**src/rtl/wb_scheduler.sv**
```systemverilog
// Writeback-port scheduler: EX owns reserved slots, MEM and ALU share the rest with
// ALU anti-starvation; the winning write is registered onto the register-file port.
package params_pkg;
    localparam int REGISTER_WIDTH = 5;
endpackage

module wb_scheduler #(
    parameter int REGISTER_WIDTH = params_pkg::REGISTER_WIDTH,
    parameter int DATA_WIDTH     = 32,
    parameter int MUL_LATENCY    = 5,
    parameter int STARVE_LIMIT   = 4
) (
    input  logic                      clk_i,
    input  logic                      rst_i,
    input  logic                      ex_issue_i,
    input  logic                      ex_wb_valid_i,
    input  logic [REGISTER_WIDTH-1:0] ex_wb_rd_i,
    input  logic [DATA_WIDTH-1:0]     ex_wb_data_i,
    input  logic                      mem_req_i,
    input  logic [REGISTER_WIDTH-1:0] mem_rd_i,
    input  logic [DATA_WIDTH-1:0]     mem_data_i,
    output logic                      mem_gnt_o,
    input  logic                      alu_req_i,
    input  logic [REGISTER_WIDTH-1:0] alu_rd_i,
    input  logic [DATA_WIDTH-1:0]     alu_data_i,
    output logic                      alu_gnt_o,
    output logic                      wb_is_next_cycle_o,
    output logic                      rf_we_o,
    output logic [REGISTER_WIDTH-1:0] rf_waddr_o,
    output logic [DATA_WIDTH-1:0]     rf_wdata_o,
    output logic                      wb_err_o
);

    localparam int SW = $clog2(STARVE_LIMIT + 1);
    localparam logic [SW-1:0] STARVE_MAX = SW'(STARVE_LIMIT);

    logic [MUL_LATENCY-1:0]    res_q, res_d;
    logic [SW-1:0]             starve_q, starve_d;
    logic                      boot_q;
    logic                      rf_we_q, rf_we_d;
    logic [REGISTER_WIDTH-1:0] rf_waddr_q, rf_waddr_d;
    logic [DATA_WIDTH-1:0]     rf_wdata_q, rf_wdata_d;
    logic                      wb_err_q, wb_err_d;

    logic ex_own;
    logic alu_prio;
    logic mem_gnt;
    logic alu_gnt;

    always_comb begin
        res_d = {ex_issue_i, res_q[MUL_LATENCY-1:1]};

        // A writeback without a reservation still owns the slot so the result is not lost.
        ex_own   = res_q[0] | ex_wb_valid_i;
        alu_prio = alu_req_i && (starve_q == STARVE_MAX);
        mem_gnt  = !boot_q && !ex_own && mem_req_i && !alu_prio;
        alu_gnt  = !boot_q && !ex_own && alu_req_i && (alu_prio || !mem_req_i);

        starve_d = starve_q;
        if (alu_gnt || !alu_req_i) begin
            starve_d = '0;
        end else if (mem_gnt && (starve_q != STARVE_MAX)) begin
            starve_d = starve_q + SW'(1);
        end

        rf_we_d    = 1'b0;
        rf_waddr_d = rf_waddr_q;
        rf_wdata_d = rf_wdata_q;
        if (ex_own) begin
            if (ex_wb_valid_i) begin
                rf_we_d    = (ex_wb_rd_i != '0);
                rf_waddr_d = ex_wb_rd_i;
                rf_wdata_d = ex_wb_data_i;
            end
        end else if (mem_gnt) begin
            rf_we_d    = (mem_rd_i != '0);
            rf_waddr_d = mem_rd_i;
            rf_wdata_d = mem_data_i;
        end else if (alu_gnt) begin
            rf_we_d    = (alu_rd_i != '0);
            rf_waddr_d = alu_rd_i;
            rf_wdata_d = alu_data_i;
        end

        wb_err_d = wb_err_q | (ex_wb_valid_i != res_q[0]);
    end

    // boot_q blocks MEM/ALU grants for the single cycle following reset.
    always_ff @(posedge clk_i) begin
        if (rst_i) begin
            res_q      <= '0;
            starve_q   <= '0;
            boot_q     <= 1'b1;
            rf_we_q    <= 1'b0;
            rf_waddr_q <= '0;
            rf_wdata_q <= '0;
            wb_err_q   <= 1'b0;
        end else begin
            res_q      <= res_d;
            starve_q   <= starve_d;
            boot_q     <= 1'b0;
            rf_we_q    <= rf_we_d;
            rf_waddr_q <= rf_waddr_d;
            rf_wdata_q <= rf_wdata_d;
            wb_err_q   <= wb_err_d;
        end
    end

    assign mem_gnt_o          = mem_gnt;
    assign alu_gnt_o          = alu_gnt;
    assign wb_is_next_cycle_o = res_q[1];
    assign rf_we_o            = rf_we_q;
    assign rf_waddr_o         = rf_waddr_q;
    assign rf_wdata_o         = rf_wdata_q;
    assign wb_err_o           = wb_err_q;

endmodule
```
**config.mk**
```make
export PLATFORM = asap7
export DESIGN_NAME = wb_scheduler
export DESIGN_NICKNAME = d
export VERILOG_FILES = /design/src/rtl/wb_scheduler.sv
export SDC_FILE = /design/constraint.sdc
export NUM_CORES = 1
export LEC_CHECK = 0
export ABC_CLOCK_PERIOD_IN_PS = 370
export BUFFER_PORTS_ARGS = -buffer_cell BUFx2_ASAP7_75t_R
export CORE_MARGIN = 1.5
export CORE_UTILIZATION = 40
export CORNER = WC
export CTS_CLUSTER_SIZE = 25
export DETAILED_ROUTE_END_ITERATION = 6
export GPL_ROUTABILITY_DRIVEN = 0
export MAX_ROUTING_LAYER = M5
export PLACE_DENSITY = 0.77
export SKIP_LAST_GASP = 1
export SYNTH_ARGS = -nofsm -noshare
export SYNTH_HDL_FRONTEND = slang
export SYNTH_SLANG_ARGS = --single-unit
```
**constraint.sdc**
```tcl
# times in ps, capacitances in fF
create_clock -name clk_i -period 370 [get_ports clk_i]
set_input_delay 37 -clock clk_i [delete_from_list [all_inputs] [get_ports clk_i]]
set_output_delay 37 -clock clk_i [all_outputs]
set_load 1 [all_outputs]
```
# After elaboration in Yosys (flattened, before gate mapping)
# Cells that the tools add are included.
[op_classes]
addsub = 1
n_mul = 0
div_mod_pow = 0
magnitude_cmp = 0
eq_ne = 4
n_shift = 0
mux = 13
n_bitwise = 2
reduce_logical = 20
[op_table]
columns = ["op", "count"]
rows = [
  ["32-bit 2-to-1 mux", 4],
  ["5-bit 2-to-1 mux", 4],
  ["5-bit nonzero test", 3],
  ["1-bit logical AND", 7],
  ["1-bit zero test", 5],
  ["1-bit 2-to-1 mux", 5],
  ["3-bit by 1-bit adder with 3-bit output, second input constant", 1],
  ["3-bit == test, second input constant", 1],
  ["3-bit inequality test, second input constant", 1],
  ["3-bit nonzero test", 1],
  ["1-bit logical OR", 2],
  ["2-bit inequality test, second input constant", 1],
  ["1-bit bitwise OR", 2],
  ["2-bit AND reduction", 1],
  ["2-bit OR reduction", 1],
  ["1-bit inequality test", 1],
]
[word_totals]
register_bits = 48
latch_bits = 0
mem_bits_rw = 0
rom_bits = 0
input_bits = 117
out_inout_bits = 42
word_cells = 47
n_memories = 0

# Longest topological paths before layout
# Gate-level depths: netlist of run 1.
[logic_depth]
ltp_word = 8
mapped_depth = 8
depth_no_buf = 4

# Least setup slack after synthesis of run 1
# Ideal clock, no wire load.
[synth_timing]
path_type = "register to register"
from = "reg boot_q"
to = "reg rf_waddr_q[0] (netlist: rf_waddr_o[0])"
setup_time_ps = 8.2
arrival_ps = 370.5
required_ps = 361.8
path_slack_ps = -8.7
stages_incl_launch_ff = 8
n_path_buf = 3
period_less_slack_ps = 378.7
path_cell_list = "DFFHQNx1 > OA211x2 > OA21x2 > BUFx12f > BUFx12f > OA21x2 > AO32x1 > BUFx3"
[synth_between]
elab_chain_len = 6
elab_cells_between_ends = 10
cone_classes = "mux (2); reduce/logical (8)"
[synth_lines]
columns = ["element", "line_no", "source"]
rows = [
  ["start: declaration", "39", "logic boot_q;"],
  ["start signal: assignment", "93", "boot_q <= 1'b1;"],
  ["start signal: assignment", "101", "boot_q <= 1'b0;"],
  ["1-bit zero test (*)", "56, 57", ""],
  ["1-bit logical AND (*)", "56, 57", ""],
  ["1-bit logical AND, on equally long branches (2 in a row)", "56, 57", ""],
  ["3-bit nonzero test (no line) / 5-bit 2-to-1 mux (equally long branches)", "--", ""],
  ["2-bit AND reduction (no line) / 5-bit 2-to-1 mux (equally long branches)", "--", ""],
  ["end signal: assignment", "103", "rf_waddr_q <= rf_waddr_d;"],
  ["end: declaration", "41", "logic [REGISTER_WIDTH-1:0] rf_waddr_q, rf_waddr_d;"],
]
# Every way passes the cells marked *; elsewhere a longest branch is shown, timed or not.
# A chain may end at the register's enable or synchronous reset.

# Final worst setup path of run 1
[layout_timing]
from = "reg starve_q[0]"
to = "out alu_gnt_o"
[layout_between]
elab_chain_len = 4
[layout_lines]
columns = ["element", "line_no", "source"]
rows = [
  ["start: declaration", "38", "logic [SW-1:0] starve_q, starve_d;"],
  ["start signal: assignment", "100", "starve_q <= starve_d;"],
  ["3-bit == test", "55", "alu_prio = alu_req_i && (starve_q == STARVE_MAX);"],
  ["1-bit logical AND", "55", ""],
  ["1-bit logical OR", "57", "alu_gnt = !boot_q && !ex_own && alu_req_i && (alu_prio || !mem_req_i);"],
  ["1-bit logical AND", "57", ""],
  ["end: declaration", "26", "output logic alu_gnt_o,"],
]
# Every way passes these cells.

==> results.ini, run 1 <==
[run]
drv_cap = 0

[drt]
drc_errors = 0
vias = 3900
routed_via_density = 6.71
drt_iter0_markers = 132
drt_pass1_iterations = 4
wl_per_cell_um = 2.10
wirelength_um = 1220
detail-route-antenna-nets = 0

[synth]
synth-main-ff-cell = DFFHQNx1
synthCells = 348
synthDistinctLibCells = 22
synth.top_cell.area_share_pct = 33.8
syn_avg_cell_area_um2 = 0.119
yosysSeqAreaShare_pct = 33.8
synth-seq-cells = 48
synth_area_leaders = DFFHQNx1 34%, OR3x1 16%, AO32x1 11%, OA21x2 11%, BUFx3 6.3%
syn_area_um2 = 41.5
async_reset_ff_share_pct = 0
yosysTopAreaCell = DFFHQNx1
ys_warn_count = 1
syn_nets = 465

[placed_design]
place_area_um2 = 51.0
dpl_worst_slack_ps = 21.0
place_hpwl_um = 906
port_buffers = 158

[finish]
regArea_um2 = 14.0
area_delta_synth_final_pct = 34.3
drive_above_1_share_pct = 55.6
nNetsFinal = 623
fillers = 550
multi_input_area_um2 = 19.6
final_cell_mix = 197 x BUFx2, 74 x OR3x1, 48 x DFFHQNx1
layout_commonest_cell = BUFx2
antenna_cells = 0
design_area_um2 = 55.7

[hold_path]
hold_end = boot_q
hold_path_class = in -> reg
min_path_cells = 3
min_from = rst_i

[sta]
skew_ps = 12.9
min_period_ps = 377
slew-limit-headroom_pct = 75.4
hold_violations = 0
finalCritPeriodShare_pct = 102
max_freq_ghz = 2.65
setup_viol = 15
finalMaxSlewViolations = 0
worst_slew_pin_slew_ps = 78.6
rsz0062_at_grt = true
setup_slack_ps = -6.74

[global_routing]
grt_overflow = 0
grt_max_degree = 41
grt_pass1_vias = 3701
track_usage_pct = 10.2
grt_pass1_wl_um = 1800

[die]
die_area_um2 = 174
initial_core_util_pct = 40.9
ioPinCount = 159
die_y_um = 13.2
row_count = 37
die_w_um = 13.2
core_area_um2 = 101

[clock_tree]
htreeDepth = 2
cts_tree = built
ctsRootBufferMaster = BUFx2
clock_sink_count = 48
cts_buffers = 5
clkLatencyLatePin_ps = 90
clk_pin_slew_ps = 79
clock_path_buffers = 2

[power_and_ir_drop]
p_sw_share_pct = 27.1
combPwrFrac_pct = 28.8
p_switching_w = 0.0000806
pwr-share-seq_pct = 45.2
clkPwrFrac_pct = 26.0
leakage_nw = 665
power.internal_w = 0.000216
power_density_mw_per_mm2 = 5350
ir_drop_mv = 2.40

[setup_path]
r2r_start = boot_q
cpMaxStageDelayCell = DFFHQNx1
required_ps = 333
timing.rr.end = rf_wdata_o[5]
reg2reg_depth = 6
worstPathMaxFanout = 3
start_kind = register
worstPathCellList = AND2x2, AO31x2, AND3x1, BUFx2
rrSetupSlack_ps = -5
criticalPathCategory = reg -> out
slowest_delay_ps = 105
arrival_ps = 340
worstSetupEndpointType = primary output

[outcome]
run_status = finished with violations
violations = setup timing

[per-stage QoR]
| step | setup TNS [ps] | util (%) | instances | hold WS [ps] | power [W] |
|---|---|---|---|---|---|
| after floorplan | -95.6 | - | 348 | 21.0 | 0.000197 |
| after global placement | 0 | 50.3 | 535 | 71.9 | 0.000216 |
| after detailed placement | 0 | 50.3 | 535 | 73.1 | 0.000217 |
| after CTS | -19.5 | 52.3 | 555 | 0.652 | 0.000293 |
| after global routing | -220 | 54.9 | 581 | 0.0882 | 0.000308 |
| final | -48.5 | 54.9 | 581 | 3.83 | 0.000298 |
[registers in the layout (all words and copies together), names as in the netlist]
name	cells
starve_q	3
wb_err_o	1
rf_waddr_o	5
res_q	5
boot_q	1
rf_we_o	1
rf_wdata_o	32
[synth_stat cells (all sizes together), types with 4 or more instances]
master	n
AND2	5
AND3	5
AO32	38
BUF	64
DFFHQN	48
INV	46
NOR2	5
OA21	43
OR3	74
OR5	4
[cell families after synthesis]
kind of cell,synth area share [%]
and+or+nand+nor,21.8
xor gates and xnor gates,0.387
AOI/OAI and AO/OA,24.9
DFF,33.8
buffers and inverters,19.2
[worst max-delay path by stage]
| stage | startpoint | to | slack [ps] | depth (start not counted) |
|---|---|---|---|---|
| after floorplan | res_q[0] | rf_waddr_o[0] | -3 | 8 |
| after global placement | boot_q | rf_wdata_o[2] | 29 | 5 |
| after detailed placement | boot_q | rf_wdata_o[2] | 21 | 5 |
| after CTS | starve_q[0] | alu_gnt_o | -7 | 4 |
| after global routing | starve_q[0] | alu_gnt_o | -20 | 4 |
| final | starve_q[0] | alu_gnt_o | -7 | 4 |
[cell type report]
type                       count  area share (%)
multi-input combinational    190            35.2
clock inverter                 2           0.340
inverter                      46            3.64
clock buffer                   6            1.44
timing repair buffer         215            30.3
tap                           74            3.88
sequential                    48            25.1
[repair_timing]
action | in CTS | in global routing
endpoints found under the hold margin | 8 | 21
hold buffers | 4 | 21
setup buffers | 8 | 2
cloned | 1 | 3
pin swaps | 2 | 11
resized for setup | 8 | 23
setup endpoints to repair | 2 | 39
[metal layers]
metal / track usage (%) / routed length, um
M4: 3.34 / 156
M6: - / 0
M2: 17.8 / 456
M3: 13.7 / 512
M7: - / 0
M5: 3.98 / 93
[critical path: cells and delay by family, from the launching register on]
family                 cells  cell delay (ps)
buffers and inverters      1               29
flip-flops                 1              105
AO/OA/AOI/OAI              1               36
AND/OR/NAND/NOR            2               79
[power by group through the flow]
stage          registers (W)  logic [W]  clock network (W)
5_1_grt             0.000135  0.0000900          0.0000824
2_1_floorplan       0.000139  0.0000579                  0
6_report            0.000135  0.0000856          0.0000775
4_1_cts             0.000135  0.0000797          0.0000790
3_3_place_gp        0.000139  0.0000769                  0
3_5_place_dp        0.000139  0.0000775                  0
Note: power is estimated with default switching activity, not from simulation.
==> run 2: changes to the inputs <==
--- a/config.mk
+++ b/config.mk
@@ -7,6 +7,7 @@
 export LEC_CHECK = 0
 export ABC_CLOCK_PERIOD_IN_PS = 370
 export BUFFER_PORTS_ARGS = -buffer_cell BUFx2_ASAP7_75t_R
+export CORE_ASPECT_RATIO = 1.1
 export CORE_MARGIN = 1.5
 export CORE_UTILIZATION = 40
 export CORNER = WC
==> results.ini, run 2 (same netlist as run 1, synthesis figures left out) <==
[outcome]
run_status = finished with violations
violations = setup timing

[sta]
rsz0062_at_grt = true
setup_viol = 2
finalMaxSlewViolations = 0
max_freq_ghz = 2.65
worst_slew_pin_slew_ps = 72.3
slew-limit-headroom_pct = 77.4
holdWs_ps = 9.75
skew_ps = 9.96
hold_violations = 0
finalCritPeriodShare_pct = 102
setup_slack_ps = -7.95
min_period_ps = 378

[placed_design]
port_buffers = 158
place_area_um2 = 51.4
place_hpwl_um = 896

[power_and_ir_drop]
clkPwrFrac_pct = 22.2
power.internal_w = 0.000201
combPwrFrac_pct = 29.2
ir_drop_mv = 1.89
pwr-share-seq_pct = 48.6
p_switching_w = 0.0000753
p_sw_share_pct = 27.2
leakage_nw = 629
power_density_mw_per_mm2 = 5170

[clock_tree]
cts_tree = built
clock_path_buffers = 2
cts_buffers = 5
clock_sink_count = 48
clkLatencyLatePin_ps = 87
ctsRootBufferMaster = BUFx2
clk_pin_slew_ps = 70
htreeDepth = 2

[hold_path]
hold_end = rf_wdata_o[0]
hold_path_class = in -> reg
min_from = ex_wb_data_i[0]
min_path_cells = 3

[setup_path]
worstSetupEndpointType = primary output
r2r_start = res_q[0]
criticalPathCategory = reg -> out
start_kind = register
rrSetupSlack_ps = 4
worstPathMaxFanout = 4
cpMaxStageDelayCell = DFFHQNx1
timing.rr.end = rf_wdata_o[6]
slowest_delay_ps = 105
cp_num_buf_inv = 2
arrival_ps = 341
critical-path-top-delay-family = flip-flops
required_ps = 333
crit_path_frequent_cell = BUFx2
reg2reg_depth = 6
worstPathCellList = BUFx2, AO31x2, AND3x1, BUFx2

[drt]
wl_per_cell_um = 2.07
drt_pass1_iterations = 4
detail-route-antenna-nets = 0
vias = 3845
wirelength_um = 1160
routed_via_density = 6.87
drc_errors = 0
drt_iter0_markers = 79

[die]
row_count = 39
initial_core_util_pct = 40.7
die_area_um2 = 174
ioPinCount = 159
die_w_um = 12.7
die_y_um = 13.7
core_area_um2 = 102

[finish]
final_core_util_pct = 52.6
area_delta_synth_final_pct = 29.3
antenna_cells = 0
drive_above_1_share_pct = 53.5
layout_commonest_cell = BUFx2
design_area_um2 = 53.6
largest_reg_flops = 32
nNetsFinal = 598
final_cell_mix = 180 x BUFx2, 74 x OR3x1, 48 x DFFHQNx1

[global_routing]
track_usage_pct = 10.2
grt_max_degree = 33
grt_overflow = 0
grt_pass1_wl_um = 1750
grt_pass1_vias = 3700

[run]
drv_cap = 0

[run 2: cell types whose count changed in the layout (fill, tap and decap cells not counted)]
| cell | before | now |
|---|---|---|
| BUFx3 | 10 | 5 |
| BUFx10 | 1 | 2 |
| BUFx4f | 1 | 0 |
| INVx6 | 1 | 0 |
| BUFx24 | 1 | 0 |
| BUFx6f | 9 | 8 |
| INVx2 | 1 | 2 |
| BUFx2 | 197 | 180 |
| INVx1 | 45 | 44 |
| AND2x2 | 5 | 4 |
| AND2x4 | 0 | 1 |
[run 2: per-stage QoR]
stage	cells	power, W	setup WS [ps]	setup TNS, ps
after floorplan	348	0.000197	-3.19	-95.6
after global placement	541	0.000217	31.5	0
after detailed placement	541	0.000218	23.9	0
after CTS	557	0.000277	-15.4	-49.1
after global routing	560	0.000286	-21.8	-55.1
final	560	0.000277	-7.95	-15.4
[run 2: power groups by stage]
stage | Combinational (W) | Sequential, W | Clock [W]
floorplan | 0.0000579 | 0.000139 | 0
global placement | 0.0000775 | 0.000139 | 0
detailed placement | 0.0000782 | 0.000139 | 0
CTS | 0.0000796 | 0.000135 | 0.0000628
global route | 0.0000851 | 0.000135 | 0.0000663
finish | 0.0000808 | 0.000134 | 0.0000615
[run 2: tightest hold or removal path, stage by stage]
cell and delay (ps):
BUFx2 23, OA21x2 34, AO32x1 36
[run 2: how the worst max path moves through the flow]
stage                           start  depth (start not counted)        endpoint  slack [ps]
final                     starve_q[1]                          4       alu_gnt_o          -8
after global routing         res_q[0]                          4       alu_gnt_o         -22
after CTS                 starve_q[0]                          4       mem_gnt_o         -15
after detailed placement       boot_q                          6  rf_wdata_o[30]          24
after global placement         boot_q                          5   rf_wdata_o[6]          32
after floorplan              res_q[0]                          8   rf_waddr_o[0]          -3
[run 2: cell type report]
cell class,instances,area [um2]
flip-flops and latches,48,14.0
well taps,78,2.27
repair buffers,190,14.9
multi-input cells,190,19.7
inverters,46,2.04
clock inverters,1,0.0729
clock buffers,7,0.642
fillers,564,48.2
[run 2: metal layers]
layer  global-route usage, %  wire length [um]  vias up  part of all wire [%]
M2                      17.3               433     1959                    37
M5                      3.20                78        0                   6.7
M1                         -                 -     1469                     -
M7                         -                 0        -                     0
M6                         -                 0        0                     0
M4                      2.85               143       70                    12
M3                      14.9               504      347                    43
[run 2: what timing repair did]
| item | CTS | global route |
|---|---|---|
| hold buffers | 4 | 0 |
| pin swaps | 3 | 2 |
| setup buffers | 4 | 3 |
| hold endpoints to repair | 6 | 0 |
| gates resized for setup | 3 | 18 |
| setup endpoints to repair | 2 | 39 |
==> run 3: changes to the inputs <==
--- a/config.mk
+++ b/config.mk
@@ -16,6 +16,7 @@
 export GPL_ROUTABILITY_DRIVEN = 0
 export MAX_ROUTING_LAYER = M5
 export PLACE_DENSITY = 0.77
+export SKIP_CTS_REPAIR_TIMING = 1
 export SKIP_LAST_GASP = 1
 export SYNTH_ARGS = -nofsm -noshare
 export SYNTH_HDL_FRONTEND = slang
==> results.ini, run 3 (same netlist as run 1, synthesis figures left out) <==
[clock_tree]
cts_buffers = 5
htreeDepth = 2
clock_path_buffers = 2
clock_sink_count = 48
clkLatencyLatePin_ps = 86
cts_tree = built
ctsRootBufferMaster = BUFx2
clk_pin_slew_ps = 70

[die]
die_w_um = 12.7
core_area_um2 = 102
row_count = 39
ioPinCount = 159
die_area_um2 = 174
initial_core_util_pct = 40.7
die_y_um = 13.7

[finish]
design_area_um2 = 52.9
largest_reg_flops = 32
fillers = 565
nNetsFinal = 596
area_delta_synth_final_pct = 27.7
drive_above_1_share_pct = 53.1
antenna_cells = 0
layout_commonest_cell = BUFx2
final_cell_mix = 181 x BUFx2, 74 x OR3x1, 48 x DFFHQNx1

[global_routing]
grt_overflow = 0
m4_usage_pct = 2.92
grt_max_degree = 33
m3_usage_pct = 14.6
grt_pass1_vias = 3667
track_usage_pct = 10.0
grt_util_m2_pct = 17.0
grt_busiest_layer = M2
grt_pass1_wl_um = 1730

[power_and_ir_drop]
ir_drop_mv = 1.88
leakage_nw = 611
fin_total_pwr_w = 0.000275
power_density_mw_per_mm2 = 5200

[setup_path]
arrival_ps = 345
worstPathCellList = NAND2x1, OA31x2, AND2x2, BUFx3
slowest_delay_ps = 106
cpMaxStageDelayCell = DFFHQNx1
reg2reg_depth = 6
crit_cells = 4
cp_num_buf_inv = 1
start_kind = register
worstPathMaxFanout = 4
criticalPathCategory = reg -> out
worstSetupEndpointType = primary output
required_ps = 333
critical-path-top-delay-family = flip-flops

[drt]
drt_iter0_markers = 100
wl_per_cell_um = 2.07
drt_pass1_iterations = 4
routed_via_density = 6.79
vias = 3788
drc_errors = 0
detail-route-antenna-nets = 0
wirelength_um = 1160

[sta]
max_freq_ghz = 2.62
holdWs_ps = 9.67
worst_slew_pin_slew_ps = 111
slew-limit-headroom_pct = 65.2
min_period_ps = 382
setup_viol = 25
hold_violations = 0
setup_slack_ps = -12.1
finalCritPeriodShare_pct = 103
rsz0062_at_grt = true
finalMaxSlewViolations = 0
skew_ps = 9.52

[placed_design]
port_buffers = 158
place_area_um2 = 51.4
place_hpwl_um = 896

[hold_path]
min_path_cells = 3
hold_path_class = in -> reg

[outcome]
run_status = finished with violations
violations = setup timing

[run]
drv_cap = 0

## run 3: per-stage QoR
stage	std cells	TNS [ps]	setup slack (ps)	utilization, %
after floorplan	348	-95.6	-3.19	-
after global placement	541	0	31.5	50.5
after detailed placement	541	0	23.9	50.5
after CTS	549	-95.7	-52.2	51.2
after global routing	558	-368	-27.5	52.0
final	558	-68.7	-12.1	52.0
## run 3: worst paths after layout
path               start             to  slack, ps
min reg2reg     res_q[2]       res_q[1]         70
min            alu_req_i        rf_we_o         10
max          starve_q[0]      mem_gnt_o        -12
max reg2reg  starve_q[0]  rf_wdata_o[9]         -4
## run 3: power breakdown
part / internal, W / total, W / switching [W]
Combinational: 0.0000450 / 0.0000794 / 0.0000339
Clock: 0.0000228 / 0.0000615 / 0.0000387
Sequential: 0.000132 / 0.000134 / 0.00000258
## run 3: routing by layer
layer	share of wire, %	wire length [um]
M7	0	0
M3	43	500
M2	38	444
M4	12	134
M5	6.7	78
M6	0	0
## run 3: worst reg2reg max path, stage delays in order (launching register included)
cell and delay [ps]:
DFFHQNx1 106, NAND2x1 38, BUFx2 36, OA31x2 40, BUFx3 51, OR3x1 46
AO32x1 35
## run 3: cell type report
type | count | area, um2 | share of cell area (%)
Inverter | 46 | 2.03 | 3.83
Clock buffer | 7 | 0.642 | 1.21
Timing Repair Buffer | 188 | 14.3 | 27.0
Tap cell | 78 | 2.27 | 4.30
Clock inverter | 1 | 0.0729 | 0.138
Sequential cell | 48 | 14.0 | 26.4
Multi-Input combinational cell | 190 | 19.6 | 37.1
